===== src/rtl/div_pkg.sv =====
// Shared definitions for the bitslice divider: default operand width and
// the requester state encoding.
package div_pkg;
    localparam int DIV_WIDTH = 8;

    typedef enum logic [1:0] {
        IDLE,
        REQ,
        RELEASE,
        RESULT
    } div_req_state_t;
endpackage


===== src/rtl/div_timeout_ctr.sv =====
// Watchdog counter for the Req phase: expired is high once TIMEOUT-1 cycles
// have been counted since the last clear.
module div_timeout_ctr #(
    parameter int TIMEOUT = 64
) (
    input  logic Clock,
    input  logic Reset,
    input  logic clear,
    input  logic enable,
    output logic expired
);
    localparam int CW = (TIMEOUT > 2) ? $clog2(TIMEOUT) : 1;

    logic [CW-1:0] count;

    always_ff @(posedge Clock or posedge Reset) begin
        if (Reset)
            count <= '0;
        else if (clear)
            count <= '0;
        else if (enable)
            count <= count + CW'(1);
    end

    assign expired = (count == CW'(TIMEOUT - 1));
endmodule


===== src/rtl/div_requester.sv =====
// Initiator side of the divider Req/Done 4-phase handshake, with host
// valid/ready channels, local divide-by-zero handling and a stall timeout.
module div_requester
    import div_pkg::*;
#(
    parameter int WIDTH   = DIV_WIDTH,
    parameter int TIMEOUT = 64
) (
    input  logic             Clock,
    input  logic             Reset,
    input  logic             InValid,
    output logic             InReady,
    input  logic [WIDTH-1:0] InDividend,
    input  logic [WIDTH-1:0] InDivisor,
    output logic [WIDTH-1:0] Dividend,
    output logic [WIDTH-1:0] Divisor,
    output logic             Req,
    input  logic             Done,
    input  logic [WIDTH-1:0] Quotient,
    input  logic [WIDTH-1:0] Remainder,
    output logic             OutValid,
    input  logic             OutReady,
    output logic [WIDTH-1:0] OutQuotient,
    output logic [WIDTH-1:0] OutRemainder,
    output logic             OutDivZero,
    output logic             OutTimeout,
    output logic             Busy
);
    div_req_state_t state;
    logic           expired;

    div_timeout_ctr #(.TIMEOUT(TIMEOUT)) uTimeout (
        .Clock  (Clock),
        .Reset  (Reset),
        .clear  (state == IDLE),
        .enable (state == REQ),
        .expired(expired)
    );

    always_ff @(posedge Clock or posedge Reset) begin
        if (Reset) begin
            state        <= IDLE;
            InReady      <= 1'b1;
            Req          <= 1'b0;
            OutValid     <= 1'b0;
            OutDivZero   <= 1'b0;
            OutTimeout   <= 1'b0;
            Busy         <= 1'b0;
            Dividend     <= '0;
            Divisor      <= '0;
            OutQuotient  <= '0;
            OutRemainder <= '0;
        end else begin
            case (state)
                IDLE: begin
                    if (InValid) begin
                        Dividend <= InDividend;
                        Divisor  <= InDivisor;
                        InReady  <= 1'b0;
                        Busy     <= 1'b1;
                        // Zero divisor never reaches the datapath.
                        if (InDivisor == '0) begin
                            OutQuotient  <= '1;
                            OutRemainder <= InDividend;
                            OutDivZero   <= 1'b1;
                            OutValid     <= 1'b1;
                            state        <= RESULT;
                        end else begin
                            Req   <= 1'b1;
                            state <= REQ;
                        end
                    end
                end
                REQ: begin
                    if (Done) begin
                        OutQuotient  <= Quotient;
                        OutRemainder <= Remainder;
                        Req          <= 1'b0;
                        state        <= RELEASE;
                    end else if (expired) begin
                        OutQuotient  <= '0;
                        OutRemainder <= '0;
                        OutTimeout   <= 1'b1;
                        Req          <= 1'b0;
                        state        <= RELEASE;
                    end
                end
                RELEASE: begin
                    // Wait for the responder to drop Done before reporting.
                    if (!Done) begin
                        OutValid <= 1'b1;
                        state    <= RESULT;
                    end
                end
                RESULT: begin
                    if (OutReady) begin
                        OutValid   <= 1'b0;
                        OutDivZero <= 1'b0;
                        OutTimeout <= 1'b0;
                        InReady    <= 1'b1;
                        Busy       <= 1'b0;
                        state      <= IDLE;
                    end
                end
                default: state <= IDLE;
            endcase
        end
    end
endmodule


===== config.mk =====
export PLATFORM = ihp-sg13g2
export DESIGN_NAME = div_requester
export DESIGN_NICKNAME = d
export VERILOG_FILES = /design/src/rtl/div_pkg.sv /design/src/rtl/div_timeout_ctr.sv /design/src/rtl/div_requester.sv
export SDC_FILE = /design/constraint.sdc
export NUM_CORES = 1
export LEC_CHECK = 0
export BUFFER_PORTS_ARGS = -buffer_cell sg13g2_buf_2
export CAP_MARGIN = 20
export CORE_MARGIN = 20
export CORE_UTILIZATION = 53
export CTS_BUF_LIST = sg13g2_buf_4 sg13g2_buf_8
export DETAILED_ROUTE_END_ITERATION = 8
export PLACE_DENSITY = 0.84
export SLEW_MARGIN = 20
export SYNTH_ARGS = -nofsm -noshare
export SYNTH_HDL_FRONTEND = slang
export SYNTH_SLANG_ARGS = --single-unit

===== constraint.sdc =====
create_clock -name Clock -period 1.6 [get_ports Clock]
set_input_delay 0.16 -clock Clock [delete_from_list [all_inputs] [get_ports Clock]]
set_output_delay 0.16 -clock Clock [all_outputs]
set_load 0.02 [all_outputs]

# Yosys cells after proc, flatten, opt, wreduce, memory -nomap -nowiden
# Cells that the tools add are included.
# totals
ff_bits	46
inputBits	37
out_inout_bits	38
elab_cells	76
# classes
addsub	1
eq_ne	12
muxes	37
n_reduce_logical	14
# op_table
cell	n
8-bit 2-to-1 mux	7
8-bit one-hot mux with 2 select lines	2
4-bit AND reduction	5
2-bit != test (second input constant)	7
1-bit 2-to-1 mux	13
2-bit 2-to-1 mux	6
6-bit 2-to-1 mux	2
1-bit one-hot mux with 2 select lines	5
8-bit zero test	1
2-bit one-hot mux with 4 select lines	1
6-bit by 1-bit adder with 6-bit output (second input constant)	1
6-bit == test (second input constant)	1
2-bit nonzero test	3
5-bit AND reduction	1
2-bit == test (second input constant)	2
3-bit != test (second input constant)	1
1-bit one-hot mux with 3 select lines	1
3-bit AND reduction	1
3-bit nonzero test	1
2-bit by 1-bit == test with 1-bit output (second input constant)	1
2-bit zero test	1
2-bit AND reduction	1

# Longest topological paths before layout
# Gate-level depths: netlist (run 1).
# depth
depth_word	4
depth_mapped	6
ltp_nobuf	4

# Cells and area by module
# From an unflattened synthesis (run 1), not the netlist that was laid out.
# unflattened
hier_cells	188
hier_area_um2	3809.9
# by_module_without_submodules
module	n_inst	cells_each	area_per_inst_um2	seq_area_each_um2
div_requester	1	160	3301.9	1959.6
div_timeout_ctr	1	28	508.0	293.9

# Worst setup path after synthesis (run 1)
# Ideal clock, no wire load.
# synth_timing
path_kind	register to register
start	register uTimeout.count[0]
end	register OutRemainder[0]
setup_ps	122
arrival_ps	862
t_required_ps	1478
slack_ps	616
stages_incl_launch_ff	5
path_buffers	0
synth_period_minus_slack_ps	984
path_cell_list	dfrbpq_1 and3_2 a22oi_1 a21oi_2 mux2_1
# synth_between
elab_chain_len	3
# synth_rtl
element	line	source
from (decl)	div_timeout_ctr.sv:14	logic [CW-1:0] count;
from (signal assigned)	div_timeout_ctr.sv:22	count <= count + CW'(1);
6-bit == test	div_timeout_ctr.sv:25	assign expired = (count == CW'(TIMEOUT - 1));
3-bit != test (no source line)	n/a	
4-bit AND reduction (no source line)	n/a	
to (signal assigned)	div_requester.sv:64	OutRemainder <= InDividend;
to (signal assigned)	div_requester.sv:77	OutRemainder <= Remainder;
to (decl)	div_requester.sv:24	output logic [WIDTH-1:0] OutRemainder,
# No other way between the ends.
# A chain may end at the register's enable or synchronous reset.

# Final worst setup path (run 1)
# layout_timing
start	register uTimeout.count[0]
end	register OutQuotient[3]
# layout_between
elab_chain_len	3
# layout_rtl
element	line	source
6-bit == test	div_timeout_ctr.sv:25	
3-bit != test (no source line)	n/a	
4-bit AND reduction (no source line)	n/a	
to (signal assigned)	div_requester.sv:76	OutQuotient <= Quotient;
to (decl)	div_requester.sv:23	output logic [WIDTH-1:0] OutQuotient,
# No other way between the ends.

==> reports/results.ini, run 1 <==
[status]
status = finished, final reports clean

[global_routing]
overflow = 0
metal4_usage_pct = 0
grt_busiest_layer = Metal2
grt_use_metal3_pct = 10.7
groute.layer.metal2.usage_pct = 17.2
track_usage_pct = 6.76
antenna_found_initial = 0
grt_pass1_vias = 1822
grt_max_degree = 9
grt_pass1_wl_um = 11800

[cts]
cts-root-buf = buf_4
cts_setup_buffers = 0
cts_resized = 0
path_clk_slew_ns = 0.04
cts_buffers = 9
cts_tree = done
cts_buffer_depth = 2
cts.sinks = 46
clk_latency_ns = 0.22
ctsHtreeMaxLevel = 3
postCtsHoldBufs = 0

[yosys]
netlist_instances = 199
ys.flop_type = dfrbpq_1
yosysSeqAreaShare_pct = 57.9
synth_cell_types = 26
synth_area_leaders = dfrbpq_1 (58%), mux2_1 (13%), nand3_1 (5.1%)
synth_commonest_cells = dfrbpq_1 (46), mux2_1 (27), nand3_1 (22), inv_1 (21), o21ai_1 (20)
synth_largest_area_cell = dfrbpq_1
synth_top_area_share_pct = 57.9
synth_most_common_cell = dfrbpq_1
yosys_register_bits = 46
syn_nets = 236
avgSynthCellArea_sq_um = 19.6
syn-cell-area_sq_um = 3890
ys_warn_count = 1

[place]
placed_area_sq_um = 4600
gp_congestion = 0.538
io_buffers = 74
hpwl_um = 6320

[detailed_routing]
totalWireLength_um = 7690
vias = 1718
firstDrtPassIters = 4
drt_iter0_markers = 78
viasPerCell = 5.82
wl_per_cell_um = 26.1
drtAntennaViolNets = 0
drc = 0

[power]
p_leak_nw = 158
ir_worst_vdd_mv = 9.51
total_power_mw = 4.28
powerDensity_nw_per_um2 = 904

[floorplanning]
rows = 21
io_pins = 75
fp.dieArea_sq_um = 15800
coreArea_sq_um = 6780
fp.dieH_um = 126
initial_core_util_pct = 57.4
n_tap_cell = 0
die_w_um = 126

[layout]
antenna_cells = 0
design_area_sq_um = 4740
drive_above_1_share_pct = 31.2
area_growth_pct = 21.7
finalNetCount = 332
final_util_pct = 69.9

[timing]
setup_viol = 0
finalCritPeriodShare_pct = 76.9
slew_violations = 0
tns_ns = 0
drv_fanout = 0
worst_pin_slew_ns = 0.306
finalCriticalPeriod_ns = 1.23
maxSlewHeadroom_pct = 87.8
fmax_mhz = 813
fin_skew_ns = 0.00167
final_hold_viol_count = 0
rsz0062_at_grt = false

[worst_setup_path]
crit_required_ns = 1.69
critPathLaunchType = flop
r2r_slack_ns = 0.37
crit_arrival_ns = 1.32
path_class = reg -> reg
end_kind = flop
crit_fanout = 8

[hold_path]
hp-class = in -> reg

[run]
drv_cap = 0

## sequential cells by signal (all words and copies together), names as in the netlist
| register | cells |
|---|---|
| Dividend | 8 |
| OutDivZero | 1 |
| OutRemainder | 8 |
| OutValid | 1 |
| Divisor | 8 |
| InReady | 1 |
| Req | 1 |
| state | 2 |
| OutQuotient | 8 |
| Busy | 1 |
| uTimeout.count | 6 |
| OutTimeout | 1 |
## layer usage
| layer | share of wire, % | wire length [um] | vias up |
|---|---|---|---|
| Metal4 | 0.86 | 66 | 0 |
| Metal3 | 45 | 3480 | 19 |
| Metal1 | - | - | 921 |
| Metal2 | 54 | 4140 | 778 |
| Metal5 | 0 | 0 | - |
## stage by stage
step	hold slack [ns]	setup slack, ns	instances
after floorplan	0.263	0.429	199
after global placement	0.289	0.435	284
after detailed placement	0.306	0.386	284
after CTS	0.0995	0.372	295
after global routing	0.0986	0.256	295
final	0.108	0.370	295
## power breakdown
part / switching [mW] / internal (mW)
clock network: 0.234 / 0.210
logic: 0.743 / 0.619
registers: 0.211 / 2.26
## placed cells by master, fill, tap and decap left out
cell type | Yosys | routed
nand2b_1 | 2 | 2
nor2_2 | 1 | 1
buf_2 | 3 | 77
a22oi_1 | 4 | 4
nor2_1 | 13 | 13
nor4_2 | 2 | 2
nand4_1 | 2 | 2
and3_2 | 1 | 1
and2_1 | 2 | 2
nand2_1 | 7 | 7
nand3_1 | 22 | 22
and4_1 | 2 | 2
inv_1 | 21 | 23
mux2_1 | 27 | 27
a221oi_1 | 2 | 2
dfrbpq_1 | 46 | 46
a21o_1 | 1 | 1
a21oi_2 | 2 | 2
buf_4 | 2 | 9
nor4_1 | 1 | 1
or3_1 | 1 | 1
o21ai_1 | 20 | 20
nor2b_1 | 2 | 2
a21oi_1 | 9 | 9
buf_1 | 2 | 17
## critical path, cell delays in order, from the launching register on
cell,delay (ns)
dfrbpq_1,0.25
and3_2,0.20
nand4_1,0.22
a21oi_2,0.14
buf_1,0.20
o21ai_1,0.10
## logic make-up after synthesis
kind of cell    synth area share, %
simple gates                   13.9
flops                          57.9
compound gates                 9.69
buf+inv                        5.96
mux                            12.6
## final timing paths
path                                            endpoint  depth (start not counted)                     startpoint
max                           OutQuotient[3]$_DFFE_PP0P_                          5  uTimeout.count[0]$_DFFE_PP0P_
min                           OutQuotient[2]$_DFFE_PP0P_                          3                    Quotient[2]
max reg2reg                   OutQuotient[3]$_DFFE_PP0P_                          5  uTimeout.count[0]$_DFFE_PP0P_
min reg2reg                       OutDivZero$_DFFE_PP0P_                          1         OutDivZero$_DFFE_PP0P_
max in group asynchronous        Dividend[4]$_DFFE_PP0P_                          4                          Reset
min in group asynchronous  uTimeout.count[0]$_DFFE_PP0P_                          2                          Reset
## area by class of cell
cell class	instances	area, sq um
clock buffer	9	131
multi-input combinational	123	1410
sequential	46	2250
clock inverter	2	10.9
fill	319	2040
inverter	21	114
timing repair buffer	94	822
Note: power is estimated with default switching activity, not from simulation.
==> run 2: changes to the inputs <==
- ABC_AREA: not set -> 1
- CORE_ASPECT_RATIO: not set -> 2
- CORE_UTILIZATION: 53 -> 48
- PLACE_DENSITY: 0.84 -> 0.79
- clock period: 1.6 -> 1 ns (I/O delays scaled with it)
==> reports/results.ini, run 2 <==
[status]
status = finished with violations
violations = setup timing

[floorplanning]
n_tap_cell = 0
fp.dieArea_sq_um = 17800
fp.dieH_um = 170
initial_core_util_pct = 50.3
coreArea_sq_um = 8020
die_w_um = 105
rows = 33
io_pins = 75

[timing]
rsz0062_at_grt = true
setup_viol = 18
finalCritPeriodShare_pct = 112
slew_violations = 0
fmax_mhz = 892
drv_fanout = 0
final_hold_viol_count = 0
tns_ns = -1.56
maxSlewHeadroom_pct = 91.3
worst_pin_slew_ns = 0.219
finalCriticalPeriod_ns = 1.12
fin_skew_ns = 0.00717
setup_ws_ns = -0.121

[worst_setup_path]
path_class = reg -> reg
crit_fanout = 8
cp_slowest_cell = dfrbpq_2
crit_required_ns = 1.12
cp_cell_sequence = nand2_2 > nor3_2 > nand3_1 > buf_2 > a21oi_2 > buf_8 > nand3_1 > nand2_1
timing.rr.end = OutQuotient[3]$_DFFE_PP0P_
rr_startpoint = uTimeout.count[0]$_DFFE_PP0P_
critPathLaunchType = flop
critPathTopFamily = simple AND/OR/NAND/NOR gates
r2r_slack_ns = -0.12
cpMostUsedCell = nand3_1
rr_worst_depth = 8
slowest_delay_ns = 0.20
end_kind = flop
crit_arrival_ns = 1.24
crit_buf_inv = 2

[layout]
antenna_cells = 0
drive_above_1_share_pct = 38.1
finalNetCount = 394
mostFrequentLayoutCells = buf_2 (83), dfrbpq_1 (42), nand2_1 (41)
area_growth_pct = 31.4
layout_commonest_cell = buf_2
design_area_sq_um = 5300

[detailed_routing]
viasPerCell = 5.27
drtAntennaViolNets = 0
vias = 1906
firstDrtPassIters = 4
drc = 0
totalWireLength_um = 8450
wl_per_cell_um = 23.3
drt_iter0_markers = 59

[cts]
cts_tree = done
path_clk_slew_ns = 0.05
cts.sinks = 46
cts_buffer_depth = 2
ctsHtreeMaxLevel = 3
cts-root-buf = buf_4
clk_latency_ns = 0.24
cts_buffers = 9
postCtsHoldBufs = 0

[global_routing]
grt_pass1_vias = 1947
grt_pass1_wl_um = 12900
grt_max_degree = 9
antenna_found_initial = 0
track_usage_pct = 7.00
overflow = 0

[yosys]
yosysSeqAreaShare_pct = 55.9
ys_warn_count = 1
synth_largest_area_cell = dfrbpq_1
synth_most_common_cell = nand2_1
avgSynthCellArea_sq_um = 17.5
ys.flop_type = dfrbpq_1
synth_area_leaders = dfrbpq_1 (56%), nand2_1 (9.2%), mux2_1 (6.7%)
yosys_register_bits = 46
syn_nets = 268
synth_commonest_cells = nand2_1 (51), dfrbpq_1 (46), inv_1 (22), nand3_1 (22), o21ai_1 (17)
synth_top_area_share_pct = 55.9
netlist_instances = 231
syn-cell-area_sq_um = 4030
synth_cell_types = 25

[place]
hpwl_um = 6940
placed_area_sq_um = 4980
io_buffers = 74
place_ws_ns = -0.0613
gp_congestion = 0.520

[hold_path]
hold_depth = 2
worstHoldStart = InDividend[0]
hp-class = in -> reg
holdPathEnd = Dividend[0]$_DFFE_PP0P_

[power]
powerDensity_nw_per_um2 = 1540
p_leak_nw = 206
ir_worst_vdd_mv = 10.2

[run]
drv_cap = 0

run 2: cell types whose count changed after synthesis, sizes merged, moves of 3 or more:
cell / before / now
nand2: 7 / 61
o21ai: 20 / 17
inv: 21 / 25
a21o: 1 / 8
mux2: 27 / 15
a21oi: 11 / 5
nor3: 0 / 5
nor4: 3 / 0
run 2: layout make-up:
class	count	area, sq um
inverters	25	147
multi-input cells	152	1530
clock inverters	7	38.1
clock buffers	9	131
repair buffers	123	1190
flip-flops and latches	46	2260
fillers	404	2730
run 2: cells by family (layout without fill, tap and decap cells):
group / Yosys count / in the layout / synth area share, %
AO/OA/AOI/OAI: 32 / 32 / 8.14
flip-flops: 46 / 46 / 55.9
multiplexers: 15 / 15 / 6.75
buffers and inverters: 33 / 164 / 6.97
AND/OR/NAND/NOR: 104 / 104 / 21.9
XOR/XNOR: 1 / 1 / 0.360
run 2: worst max-delay path by stage:
stage,start,endpoint,slack (ns),cells after the start
after floorplan,uTimeout.count[1]$_DFFE_PP0P_,OutRemainder[0]$_DFFE_PP0P_,-0.005,9
after global placement,InDivisor[6],OutQuotient[0]$_DFFE_PP0P_,-0.03,11
after detailed placement,uTimeout.count[1]$_DFFE_PP0P_,OutQuotient[0]$_DFFE_PP0P_,-0.06,8
after CTS,uTimeout.count[0]$_DFFE_PP0P_,OutRemainder[6]$_DFFE_PP0P_,-0.08,8
after global routing,uTimeout.count[0]$_DFFE_PP0P_,OutQuotient[0]$_DFFE_PP0P_,-0.21,8
final,uTimeout.count[0]$_DFFE_PP0P_,OutQuotient[3]$_DFFE_PP0P_,-0.12,8
run 2: what timing repair did:
item | 4_1_cts | 5_1_grt
setup buffers | 5 | 2
endpoints found under the setup margin | 16 | 21
gates resized for setup | 16 | 8
pin swaps | 4 | 7
run 2: per-stage QoR:
stage | total power [mW] | std cells | hold WS, ns | utilization, %
after floorplan | 5.95 | 231 | 0.225 | -
after global placement | 7.04 | 342 | 0.280 | 62.0
after detailed placement | 7.12 | 342 | 0.280 | 62.0
after CTS | 8.16 | 363 | 0.0536 | 65.7
after global routing | 8.63 | 362 | 0.0312 | 66.0
final | 8.16 | 362 | 0.0677 | 66.0
run 2: power breakdown:
group / switching [mW] / internal, mW / total [mW]
Clock: 0.416 / 0.352 / 0.768
Combinational: 1.75 / 1.62 / 3.37
Sequential: 0.310 / 3.71 / 4.02
Total: 2.48 / 5.68 / 8.16
run 2: per-layer routing:
layer / wire length (um) / global-route usage, % / up-vias
Metal5: 0 / 0 / -
Metal4: 204 / 0.138 / 0
Metal3: 3030 / 8.69 / 44
Metal2: 5210 / 20.8 / 812
Metal1: - / - / 1050
